<file path="src/rtl/int2fp_pkg.sv">
// rtl/int2fp_pkg.sv - FP32 constants, rounding modes and round-increment helper
package int2fp_pkg;

    localparam int EXP_W = 8;
    localparam int MAN_W = 23;
    localparam int BIAS  = 127;

    typedef enum logic [2:0] {
        RM_RNE = 3'b000,
        RM_RTZ = 3'b001,
        RM_RDN = 3'b010,
        RM_RUP = 3'b011,
        RM_RMM = 3'b100
    } rm_e;

    // Decide whether the truncated mantissa must be bumped by one ulp
    function automatic logic round_inc(input rm_e rm, input logic sign, input logic lsb,
                                       input logic guard, input logic sticky);
        logic inc;
        case (rm)
            RM_RTZ:  inc = 1'b0;
            RM_RDN:  inc = sign & (guard | sticky);
            RM_RUP:  inc = ~sign & (guard | sticky);
            RM_RMM:  inc = guard;
            default: inc = guard & (sticky | lsb);
        endcase
        return inc;
    endfunction

endpackage

</file>
<file path="src/rtl/int2fp_pipe_lzc.sv">
// rtl/int2fp_pipe_lzc.sv - combinational leading-zero counter
module lzc #(
    parameter int W = 32
) (
    input  logic [W-1:0]         in_vec,
    output logic [$clog2(W):0]   count,
    output logic                 all_zero
);
    localparam int CW = $clog2(W) + 1;

    // Scan upward so the highest set bit wins; an all-zero vector reports W
    always_comb begin
        count = CW'(W);
        for (int i = 0; i < W; i++) begin
            if (in_vec[i]) count = CW'(W - 1 - i);
        end
    end

    assign all_zero = ~|in_vec;

endmodule

</file>
<file path="src/rtl/int2fp_pipe.sv">
// rtl/int2fp_pipe.sv - 3-stage integer to IEEE-754 single converter with backpressure
module int2fp_pipe
    import int2fp_pkg::*;
#(
    parameter int IN_W  = 32,
    parameter int TAG_W = 5
) (
    input  logic             clk,
    input  logic             rst_n,
    input  logic             in_valid,
    output logic             in_ready,
    input  logic [IN_W-1:0]  in_data,
    input  logic             in_signed,
    input  logic [2:0]       in_rm,
    input  logic [TAG_W-1:0] in_tag,
    output logic             out_valid,
    input  logic             out_ready,
    output logic [31:0]      out_data,
    output logic             out_nx,
    output logic [TAG_W-1:0] out_tag
);
    localparam int LZ_W   = $clog2(IN_W) + 1;
    localparam int FRAC_W = IN_W - 1;
    // Fraction bits below the hidden one, padded so mant/guard/sticky always exist
    localparam int EXT_W  = FRAC_W + MAN_W + 3;
    localparam int BODY_W = EXP_W + MAN_W;

    logic en;
    assign en       = ~out_valid | out_ready;
    assign in_ready = en;

    // Stage 1 inputs: sign/magnitude split and rounding-mode sanitising
    logic            in_neg;
    logic [IN_W-1:0] in_mag;
    rm_e             in_rm_e;
    assign in_neg  = in_signed & in_data[IN_W-1];
    assign in_mag  = in_neg ? -in_data : in_data;
    assign in_rm_e = (in_rm > 3'd4) ? RM_RNE : rm_e'(in_rm);

    logic             s1_valid, s1_sign;
    logic [IN_W-1:0]  s1_mag;
    rm_e              s1_rm;
    logic [TAG_W-1:0] s1_tag;

    // Stage 1 register
    always_ff @(posedge clk or negedge rst_n) begin
        if (!rst_n) begin
            s1_valid <= 1'b0;
            s1_sign  <= 1'b0;
            s1_mag   <= '0;
            s1_rm    <= RM_RNE;
            s1_tag   <= '0;
        end else if (en) begin
            s1_valid <= in_valid;
            s1_sign  <= in_neg;
            s1_mag   <= in_mag;
            s1_rm    <= in_rm_e;
            s1_tag   <= in_tag;
        end
    end

    logic [LZ_W-1:0]   s1_lz;
    logic              s1_zero;
    logic [FRAC_W-1:0] s1_frac;

    lzc #(.W(IN_W)) u_lzc (
        .in_vec   (s1_mag),
        .count    (s1_lz),
        .all_zero (s1_zero)
    );

    // The leading one is implicit after normalising, so only the bits below it are kept
    assign s1_frac = FRAC_W'(s1_mag << s1_lz);

    logic              s2_valid, s2_sign, s2_zero;
    logic [FRAC_W-1:0] s2_frac;
    logic [LZ_W-1:0]   s2_lz;
    rm_e               s2_rm;
    logic [TAG_W-1:0]  s2_tag;

    // Stage 2 register
    always_ff @(posedge clk or negedge rst_n) begin
        if (!rst_n) begin
            s2_valid <= 1'b0;
            s2_sign  <= 1'b0;
            s2_zero  <= 1'b1;
            s2_frac  <= '0;
            s2_lz    <= '0;
            s2_rm    <= RM_RNE;
            s2_tag   <= '0;
        end else if (en) begin
            s2_valid <= s1_valid;
            s2_sign  <= s1_sign;
            s2_zero  <= s1_zero;
            s2_frac  <= s1_frac;
            s2_lz    <= s1_lz;
            s2_rm    <= s1_rm;
            s2_tag   <= s1_tag;
        end
    end

    logic [EXT_W-1:0]  ext;
    logic [MAN_W-1:0]  mant;
    logic              guard, sticky, inc;
    logic [EXP_W-1:0]  exp_field;
    logic [BODY_W-1:0] body;

    assign ext       = {s2_frac, {(MAN_W + 3){1'b0}}};
    assign mant      = ext[EXT_W-1 -: MAN_W];
    assign guard     = ext[EXT_W-1-MAN_W];
    assign sticky    = |ext[EXT_W-2-MAN_W:0];
    assign exp_field = EXP_W'(BIAS + IN_W - 1) - EXP_W'(s2_lz);
    assign inc       = round_inc(s2_rm, s2_sign, mant[0], guard, sticky);
    // A mantissa carry-out ripples into the exponent field, giving mant = 0, exp + 1
    assign body      = {exp_field, mant} + BODY_W'(inc);

    // Stage 3 (output) register: pack sign/exponent/mantissa, force +0 for zero input
    always_ff @(posedge clk or negedge rst_n) begin
        if (!rst_n) begin
            out_valid <= 1'b0;
            out_data  <= '0;
            out_nx    <= 1'b0;
            out_tag   <= '0;
        end else if (en) begin
            out_valid <= s2_valid;
            out_data  <= s2_zero ? 32'h0000_0000 : {s2_sign, body};
            out_nx    <= ~s2_zero & (guard | sticky);
            out_tag   <= s2_tag;
        end
    end

endmodule

</file>
<file path="config.mk">
export PLATFORM = ihp-sg13g2
export DESIGN_NAME = int2fp_pipe
export DESIGN_NICKNAME = d
export VERILOG_FILES = /design/src/rtl/int2fp_pkg.sv /design/src/rtl/int2fp_pipe_lzc.sv /design/src/rtl/int2fp_pipe.sv
export SDC_FILE = /design/constraint.sdc
export NUM_CORES = 1
export LEC_CHECK = 0
export BUFFER_PORTS_ARGS = -buffer_cell sg13g2_buf_4
export CAP_MARGIN = 20
export CORE_UTILIZATION = 28
export DETAILED_ROUTE_END_ITERATION = 6
export SYNTH_ARGS = -nofsm -noshare
export SYNTH_HDL_FRONTEND = slang
export SYNTH_HIERARCHICAL = 1
export SYNTH_SLANG_ARGS = --single-unit
</file>
<file path="constraint.sdc">
create_clock -name clk -period 5.6 [get_ports clk]
set_input_delay 1.12 -clock clk [delete_from_list [all_inputs] [get_ports clk]]
set_output_delay 1.12 -clock clk [all_outputs]
set_load 0.05 [all_outputs]
</file>
# Word level (Yosys, flattened, before mapping)
# Index checks and enable logic that the tools add are counted.
# Widths: inputs -> output; s select.
dict set report word_totals {
  reg_bits 129
  wordCells 75
  in_bits 45
  output_inout_bits 40
}
dict set report op_classes {
  n_shift 1
  n_bitwise 11
  n_mux 36
  addsub 3
  n_eq_ne 4
  n_reduce_logical 3
  n_lt_le_gt_ge 1
}
# op n
set op_table {}
lappend op_table {{$mux 6} 32}
lappend op_table {{$mux 32} 2}
lappend op_table {{$neg 32->32} 1}
lappend op_table {{$reduce_or 32->1} 1}
lappend op_table {{$shl 32x6->31} 1}
lappend op_table {{$add 31x1->31} 1}
lappend op_table {{$sub 8x6->8 const A} 1}
lappend op_table {{$reduce_or 7->1} 1}
lappend op_table {{$eq 3x2->1 const B} 2}
lappend op_table {{$and 1x1->1} 5}
lappend op_table {{$pmux 1 s4} 1}
lappend op_table {{$eq 3x1->1 const B} 1}
lappend op_table {{$eq 3x3->1 const B} 1}
lappend op_table {{$gt 3x3->1 const B} 1}
lappend op_table {{$mux 3} 1}
lappend op_table {{$not 1->1} 3}
lappend op_table {{$or 1x1->1} 3}
lappend op_table {{$logic_not 1->1} 1}

# Depth between registers and ports, before layout
# Gate-level depths: netlist (run 1).
dict set report depth {
  word_depth 33
  ltp_mapped 14
}

# Cells and area by module
# The synthesis (run 1) kept the hierarchy.
# mod area_per_inst_um2 seq_area_each_um2 cells_each instances
set modules_own_cells {}
lappend modules_own_cells {int2fp_pipe 14153.0 6319.6 832 1}
lappend modules_own_cells {lzc 689.5 0.0 76 1}

# Least setup slack after synthesis (run 1)
# OpenSTA, ideal clock, no wires.
dict set report synth_path {
  kind {input port to output port}
  startpoint {in out_ready}
  endpoint {out in_ready}
  cell_stages 5
  t_arrival_ps 1804
  slack_ps 2676
  t_required_ps 4480
  cell_sequence {nor2b_1 buf_2 inv_1 buf_1 buf_1}
}
dict set report synth_between {
  elab_chain_len 1
}
# element line_no
set synth_rtl {}
lappend synth_rtl {{from (decl)} int2fp_pipe.sv:17} ;# input logic out_ready,
lappend synth_rtl {{$or 1x1->1} int2fp_pipe.sv:29} ;# assign en = ~out_valid | out_ready;
lappend synth_rtl {{to (decl)} int2fp_pipe.sv:11} ;# output logic in_ready,
# Every way passes these cells.

# Final worst setup path (run 1)
# Ends and elaborated chain as after synthesis.

==> results.yml, run 1 <==
run_status:
  outcome: "finished with violations"
  violations: "max-fanout violations"
die:
  initial_core_util: 0.285
  fp.dieH_um: 265
  die_w_um: 265
  tap_cells: 0
  io_pins: 85
  core_mm2: 0.0521
  row_count: 60
  dieArea_mm2: 0.0704
synthesis:
  ys.flop_type: "dfrbpq_1"
  yosysSeqAreaShare: 0.426
  yosys_warnings: 4
  ys_types: 33
  syn-mean-instance-area_um2: 16.3
  netlist.area_leader.share: 0.426
  netlist_area_mm2: 0.0148
  synth.most_common_cell: "dfrbpq_1"
  synthTopCellsByCount: "129 x dfrbpq_1, 111 x nand2_1, 93 x mux2_1"
  synth-seq-cells: 129
  yosysTopAreaCell: "dfrbpq_1"
  netlist_instances: 908
  syn_nets: 953
  synth_area_leaders: "dfrbpq_1 43%, mux2_1 11%, nand2_1 5.4%, mux4_1 4.4%, o21ai_1 4.3%"
sta:
  setup_violations: 0
  tns_ps: 0
  period_needed_ps: 3040
  slew_headroom: 0.847
  final.setup_skew_ps: 10.2
  rsz0062_at_grt: "false"
  drv_slew: 0
  hold_viol: 0
  drv_fanout: 1
  finalCritPeriodShare: 0.542
  tightest_slew_ps: 384
  clock.fmax_ghz: 0.329
  hold_ws_ps: 279
setup_path:
  cp_common_cell: "buf_4"
  critPathMaxFanout: 8
  endpoint_kind: "output port"
  crit_required_ps: 4480
  critPathLaunchType: "input pin"
  critPathMaxStageDelay_ps: 300
  critPathKind: "in2out"
  crit_arrival_ps: 1920
  slowest_stage: "inv_1"
  path_cells: "buf_4 > nor2b_1 > inv_1 > buf_4"
detailed_routing:
  drtIter0Drc: 290
  wl_metal4_um: 642
  dr.pass1.iters: 4
  num_vias: 7007
  drtAntennaViolNets: 0
  wl_metal3_um: 14600
  wl_um: 30000
  wl_per_cell_um: 28.2
  drc: 0
  via_per_inst: 6.60
  metal2_length_um: 14700
grt:
  grt_use_total: 0.0561
  grt_max_degree: 17
  antenna_found_initial: 0
  grt.overflow.total: 0
  grt_pass1_vias: 7267
  grt_pass1_wl_um: 46900
place:
  portBuffers: 84
  place_hpwl_um: 23700
  gp_congestion: 0.500
clock_network:
  path_clk_slew_ps: 20
  clkLatencyLatePin_ps: 370
  h-tree-depth: 5
  cts_made_buffers: 49
  cts_resized: 0
  hold_buffers: 0
  cts_root_buffer: "buf_8"
  cts_tree: "built"
  cts.sinks: 129
  clockBufferDepth: 3
  postCtsSetupRepairBufs: 0
cells_and_area:
  finalNetCount: 1107
  antenna_cells: 0
  drive_gt1_frac: 0.131
  area_growth_pct: 18.7
power:
  ir_drop_uv: 2780
  p_per_area_mw_per_mm2: 252
  cellLeakagePower_nw: 2270
min_path:
  hold_class: "reg2reg"
flow_run:
  cap_violations: 0
critical path: cells and delay by family:
kind,cells,cell delay [ps]
AND/OR/NAND/NOR,1,260
buffers and inverters,3,540
worst paths after layout:
kind	startpoint	end	slack, ps	cells after the start
worst max register to register	s1_mag[20]	s2_frac[27]	2940	12
worst min register to register	s1_rm[1]	s1_rm[1]	280	2
max in group asynchronous	rst_n	s1_mag[12]	3660	5
worst max-delay path	out_ready	in_ready	2560	4
min in group asynchronous	rst_n	s2_zero	960	1
worst min-delay path	s1_rm[1]	s1_rm[1]	280	2
kinds of logic after synthesis:
group                     synth area share
AOI/OAI and AO/OA                    0.117
xor gates and xnor gates            0.0352
buffers and inverters               0.0565
DFF                                  0.426
muxes                                0.157
and+or+nand+nor                      0.208
layer usage:
| layer | GRT usage | part of all wire | vias to the layer above |
|---|---|---|---|
| Metal1 | - | - | 3649 |
| Metal2 | 0.125 | 0.49 | 3246 |
| Metal3 | 0.100 | 0.49 | 112 |
| Metal4 | 0.00104 | 0.021 | 0 |
| Metal5 | 0 | 0 | - |
stage by stage:
stage	power, W	utilization	std cells	area, um^2	worst slack (ps)
final	0.00444	0.338	1061	17600	2560
after global routing	0.00465	0.338	1061	17600	2440
after CTS	0.00447	0.338	1061	17600	2510
after detailed placement	0.00327	0.309	1011	16100	2530
after global placement	0.00325	0.309	1011	16100	2550
after floorplan	0.00284	-	908	14800	2680
report_power, final:
group          internal (W)  switching (W)
sequential          0.00167       0.000208
clock              0.000846       0.000337
combinational      0.000632       0.000740
total               0.00315        0.00129
cells in the final DEF, fill, tap and decap left out:
master    instances
nor2b_1          13
nand4_1          15
nand3b_1         14
buf_4            84
a221oi_1         10
or3_1             5
inv_1            38
a21oi_2           2
xnor2_1          22
dfrbpq_1        129
and3_1            3
mux2_1           93
and2_1           17
a21oi_1          49
buf_16           16
nand2b_1         10
a22oi_1          31
nor2_1           63
a21o_1           11
nor3_1           23
nand3_1          36
mux4_1           17
nor3_2            2
o21ai_1          71
nor4_1           12
or2_1             5
buf_8            33
and4_1            5
buf_1            94
xor2_1           14
or4_1            11
nor4_2            2
nand2_1         111
layout make-up:
| class | count | area, um^2 |
|---|---|---|
| Clock buffer | 49 | 1500 |
| Clock inverter | 1 | 5.44 |
| Fill cell | 3367 | 34500 |
| Inverter | 37 | 201 |
| Multi-Input combinational cell | 667 | 7690 |
| Sequential cell | 129 | 6320 |
| Timing Repair Buffer | 178 | 1900 |
registers in the layout, summed over array words and instances (netlist names), 3 cells and up:
register and flops:
s2_tag 5, s2_lz 6, s2_frac 31, s1_tag 5, s1_mag 32, s1_rm 3
out_data 32, s2_rm 3, out_tag 5
(Power assumes the default switching activity.)
==> run 2, diff against run 1 <==
==> constraint.sdc (replaced) <==
create_clock -name clk -period 2.46 [get_ports clk]
set_input_delay 0.492 -clock clk [delete_from_list [all_inputs] [get_ports clk]]
set_output_delay 0.492 -clock clk [all_outputs]
set_load 0.05 [all_outputs]
==> run 2 against run 1 <==
  * Combinational power up 140%
  * Critical endpoint is now s2_frac[22]
  * Clock power up 130%
  * The flow still finishes with violations (max-fanout violations)
  * Core utilization rose by 0.36 points
==> results.yml, run 2 (synthesis gave the netlist of run 1 again) <==
cells_and_area:
  layout.area.seq_mm2: 0.00632
  fill_cells: 3389
  fin_util: 0.341
  antenna_cells: 0
  top_regs: "out_data (32), s1_mag (32), s2_frac (31)"
  final_cell_mix: "129 x dfrbpq_1, 111 x nand2_1, 98 x buf_1"
  area_growth_pct: 19.9
  final_common_cell: "dfrbpq_1"
  multi_input_area_mm2: 0.00769
  stdcell_count: 1076
  finalNetCount: 1122
  drive_gt1_frac: 0.139
grt:
  grt_pass1_wl_um: 49500
  antenna_found_initial: 0
  grt_use_total: 0.0596
  grt_pass1_vias: 7523
  grt.overflow.total: 0
  grt_max_degree: 17
sta:
  setup_violations: 0
  slew_headroom: 0.838
  final.setup_skew_ps: 14.6
  drv_slew: 0
  hold_viol: 0
  finalCritPeriodShare: 0.912
  tns_ps: 0
  clock.fmax_ghz: 0.446
  hold_ws_ps: 287
  drv_fanout: 1
  rsz0062_at_grt: "false"
  period_needed_ps: 2240
  tightest_slew_ps: 405
min_path:
  hold_class: "reg2reg"
  hp-start: "s1_rm[2]"
  min_to: "s2_rm[2]"
  hold_depth: 2
clock_network:
  cts_root_buffer: "buf_8"
  cts_resized: 0
  postCtsSetupRepairBufs: 0
  cts_tree: "built"
  cts.sinks: 129
  hold_buffers: 0
  path_clk_slew_ps: 20
  clkLatencyLatePin_ps: 380
  h-tree-depth: 5
  clockBufferDepth: 3
  cts_made_buffers: 49
place:
  place_hpwl_um: 24800
  portBuffers: 84
  gp_congestion: 0.500
  dp_cells: 1026
detailed_routing:
  drtIter0Drc: 335
  via_per_inst: 6.64
  drc: 0
  num_vias: 7148
  wl_per_cell_um: 29.4
  wl_um: 31700
  drtAntennaViolNets: 0
  dr.pass1.iters: 4
die:
  die_w_um: 265
  row_count: 60
  io_pins: 85
  dieArea_mm2: 0.0704
  core_mm2: 0.0521
  fp.dieH_um: 265
  tap_cells: 0
  initial_core_util: 0.285
power:
  p_per_area_mw_per_mm2: 576
  ir_drop_uv: 13000
  cellLeakagePower_nw: 2250
setup_path:
  rr_startpoint: "s1_mag[27]"
  cp_top_family: "compound AO/OA/AOI/OAI gates"
  crit_arrival_ps: 2490
  ff2ff_setup_slack_ps: 220
  endpoint_kind: "flip-flop"
  critPathMaxFanout: 8
  rr_worst_depth: 12
  path_buf_inv: 2
  r2r_end: "s2_frac[22]"
  critPathLaunchType: "flip-flop"
  path_cells: "or3_1 > or4_1 > a21o_1 > a221oi_1 > buf_8 > buf_8 > mux4_1 > and2_1 > a21oi_1 > nor2_1 > a221oi_1 > a22oi_1"
  slowest_stage: "a221oi_1"
  critPathMaxStageDelay_ps: 340
  critPathKind: "reg2reg"
  crit_required_ps: 2710
run_status:
  violations: "max-fanout violations"
  outcome: "finished with violations"
flow_run:
  cap_violations: 0
## run 2: cell types whose count changed in the layout (fill, tap and decap cells not counted)
cell   previous run  this run
buf_2             0         7
buf_1            94        98
buf_8            33        37
## run 2: power breakdown
part	switching, W	internal (W)	total, W
clock network	0.000778	0.00193	0.00271
logic	0.00174	0.00149	0.00324
registers	0.000498	0.00381	0.00431
total	0.00302	0.00722	0.0102
## run 2: stage by stage
step / setup WS [ps] / instance area, um^2 / power [W]
finish: 216 / 17800 / 0.0102
global route: 109 / 17800 / 0.0107
CTS: 242 / 17800 / 0.0103
detailed placement: 259 / 16300 / 0.00755
global placement: 301 / 16300 / 0.00749
floorplan: 455 / 14800 / 0.00646
## run 2: worst min-delay path, delay by kind of cell, from the launching register on
kind	cells	cell delay [ps]
DFF	1	170
AOI/OAI and AO/OA	1	40
and+or+nand+nor	1	40
## run 2: cell type report
type                       count  area share
clock buffer                  49      0.0845
clock inverter                 1    0.000306
inverter                      37      0.0113
multi-input combinational    667       0.432
sequential                   129       0.355
timing repair buffer         193       0.117
## run 2: worst max-delay path by stage
stage	start	end	depth (start not counted)
6_report	s1_mag[27]	s2_frac[22]	12
3_3_place_gp	s1_mag[10]	s2_frac[29]	14
5_1_grt	s1_mag[20]	s2_frac[29]	11
4_1_cts	s1_mag[20]	s2_frac[22]	13
3_5_place_dp	s1_mag[27]	s2_frac[22]	12
2_1_floorplan	s1_mag[10]	s2_frac[27]	13
## run 2: layer usage
| layer | share of wire | routed length, um | global-route usage |
|---|---|---|---|
| Metal5 | 0.00028 | 9 | 0 |
| Metal4 | 0.019 | 594 | 0 |
| Metal3 | 0.49 | 15500 | 0.105 |
| Metal2 | 0.49 | 15600 | 0.136 |
==> run 3, diff against run 2 <==
==> constraint.sdc (replaced) <==
create_clock -name clk -period 1.95 [get_ports clk]
set_input_delay 0.39 -clock clk [delete_from_list [all_inputs] [get_ports clk]]
set_output_delay 0.39 -clock clk [all_outputs]
set_load 0.05 [all_outputs]
==> run 3 against run 2 <==
  * The run ends with max-fanout violations, negative setup slack unresolved
  * Hold slack worse by 76 ps
  * Register-to-register slack lost 230 ps
  * First-iteration DRC count is 3.6% higher
  * Critical path type unchanged
  * Total power up 30%
  * Sequential share of layout area down 1.7 points
  * Non-clock buffer count up 78
  * Design area rose by 5.1%
  * Critical endpoint is now s2_frac[18]
  * Die area unchanged
  * Sequential cell count did not move
  * Worst setup slack worse by 230 ps
  * Highest routed layer is now Metal4
  * Via count grew 2.7%
  * Fmax rose by 15%
  * Largest power group unchanged
==> results.yml, run 3 (synthesis gave the netlist of run 1 again) <==
setup_path:
  critPathMaxStageDelay_ps: 250
  crit_arrival_ps: 2210
  critPathKind: "reg2reg"
  cp_top_family: "compound AO/OA/AOI/OAI gates"
  endpoint_kind: "flip-flop"
  rr_worst_depth: 11
  crit_required_ps: 2200
  critPathLaunchType: "flip-flop"
  slowest_stage: "mux4_1"
  cp_common_cell: "a221oi_1"
  rr_startpoint: "s1_mag[15]"
  worstSetupPathDepth: 11
  path_cells: "or3_1 > or4_1 > a21o_1 > a221oi_1 > buf_4 > buf_16 > mux4_1 > mux2_1 > buf_1 > a221oi_1 > a22oi_1"
  ff2ff_setup_slack_ps: -10
  critPathMaxFanout: 8
  r2r_end: "s2_frac[18]"
  path_buf_inv: 3
cells_and_area:
  finalInstanceArea_mm2: 0.0187
  finalNetCount: 1200
  fill_cells: 3324
  drive_gt1_frac: 0.182
  final_common_cell: "buf_1"
  antenna_cells: 0
  top_regs: "out_data (32), s1_mag (32), s2_frac (31)"
  area_growth_pct: 26.1
  stdcell_count: 1154
  final_cell_mix: "142 x buf_1, 126 x dfrbpq_1, 111 x nand2_1"
run_status:
  violations: "max-fanout violations, negative setup slack"
  outcome: "finished with violations"
grt:
  grt.overflow.total: 0
  antenna_found_initial: 0
  grt_max_degree: 17
  grt_pass1_vias: 7655
  grt_pass1_wl_um: 50300
  grt_use_total: 0.0607
clock_network:
  cts_root_buffer: "buf_8"
  hold_buffers: 0
  clkLatencyLatePin_ps: 380
  clockBufferDepth: 3
  cts_tree: "built"
  path_clk_slew_ps: 30
  cts.sinks: 129
  cts_made_buffers: 49
  h-tree-depth: 5
sta:
  final.setup_skew_ps: 17.0
  setup_violations: 1
  hold_ws_ps: 211
  drv_fanout: 1
  tightest_slew_ps: 443
  period_needed_ps: 1960
  finalCritPeriodShare: 1.00
  layout_setup_ws_ps: -9.71
  rsz0062_at_grt: "true"
  drv_slew: 0
  hold_viol: 0
  slew_headroom: 0.823
  clock.fmax_ghz: 0.510
place:
  portBuffers: 84
  postPlaceCellArea_mm2: 0.0169
  dp_cells: 1091
  gp_congestion: 0.499
  place_hpwl_um: 25500
power:
  ir_drop_uv: 9860
  cellLeakagePower_nw: 2220
  p_total_w: 0.0133
  p_per_area_mw_per_mm2: 712
detailed_routing:
  num_vias: 7340
  drtIter0Drc: 347
  via_per_inst: 6.36
  drc: 0
  drtAntennaViolNets: 0
  dr.pass1.iters: 5
  wl_um: 32200
  wl_per_cell_um: 27.9
die:
  die_w_um: 265
  row_count: 60
  core_mm2: 0.0521
  initial_core_util: 0.285
  io_pins: 85
  tap_cells: 0
  fp.dieH_um: 265
  dieArea_mm2: 0.0704
min_path:
  hp-start: "in_data[31]"
  hold_depth: 3
  min_to: "s1_mag[31]"
  hold_class: "in2reg"
flow_run:
  cap_violations: 0
[run 3: worst reg2reg max path: stages, from the launching register on]
cell,delay (ps)
dfrbpq_2,190
or3_1,150
or4_1,200
a21o_1,110
a221oi_1,150
buf_4,180
buf_16,100
mux4_1,250
mux2_1,160
buf_1,80
a221oi_1,180
a22oi_1,100
[run 3: area by class of cell]
| cell class | count | area, um^2 | area share |
|---|---|---|---|
| clock buffers | 49 | 1500 | 0.0803 |
| clock inverters | 1 | 5.44 | 0.000291 |
| inverters | 37 | 203 | 0.0109 |
| multi-input cells | 667 | 7800 | 0.417 |
| flip-flops and latches | 129 | 6330 | 0.338 |
| repair buffers | 271 | 2880 | 0.154 |
[run 3: how the worst max path moves through the flow]
stage               start     endpoint  slack [ps]
3_3_place_gp   s1_mag[27]  s2_frac[21]          -1
2_1_floorplan  s1_mag[10]  s2_frac[24]          10
4_1_cts        s1_mag[25]  s2_frac[18]           2
3_5_place_dp   s1_mag[27]  s2_frac[27]         -30
5_1_grt        s1_mag[15]  s2_frac[18]         -80
6_report       s1_mag[15]  s2_frac[18]         -10
[run 3: metrics by stage]
stage | util | setup TNS (ps) | setup WS, ps
2_1_floorplan | - | 0 | 11.5
3_3_place_gp | 0.325 | -1.37 | -1.37
3_5_place_dp | 0.325 | -55.5 | -27.9
4_1_cts | 0.355 | 0 | 2.13
5_1_grt | 0.359 | -552 | -76.2
6_report | 0.359 | -9.71 | -9.71
[run 3: timing repair]
item,in CTS,in global routing
pin swaps,4,17
endpoints found under the setup margin,7,28
gates resized for setup,6,33
setup buffers,6,8
[run 3: power by group]
part / internal [W] / switching [W]
Sequential: 0.00481 / 0.000542
Clock: 0.00243 / 0.00101
Combinational: 0.00218 / 0.00236
[run 3: metal layers]
metal	vias to the layer above	share of wire	GRT usage	routed length [um]
Metal3	114	0.49	0.107	15700
Metal1	3836	-	-	-
Metal2	3390	0.49	0.136	15700
Metal5	-	0	0	0
Metal4	0	0.026	0.00238	835
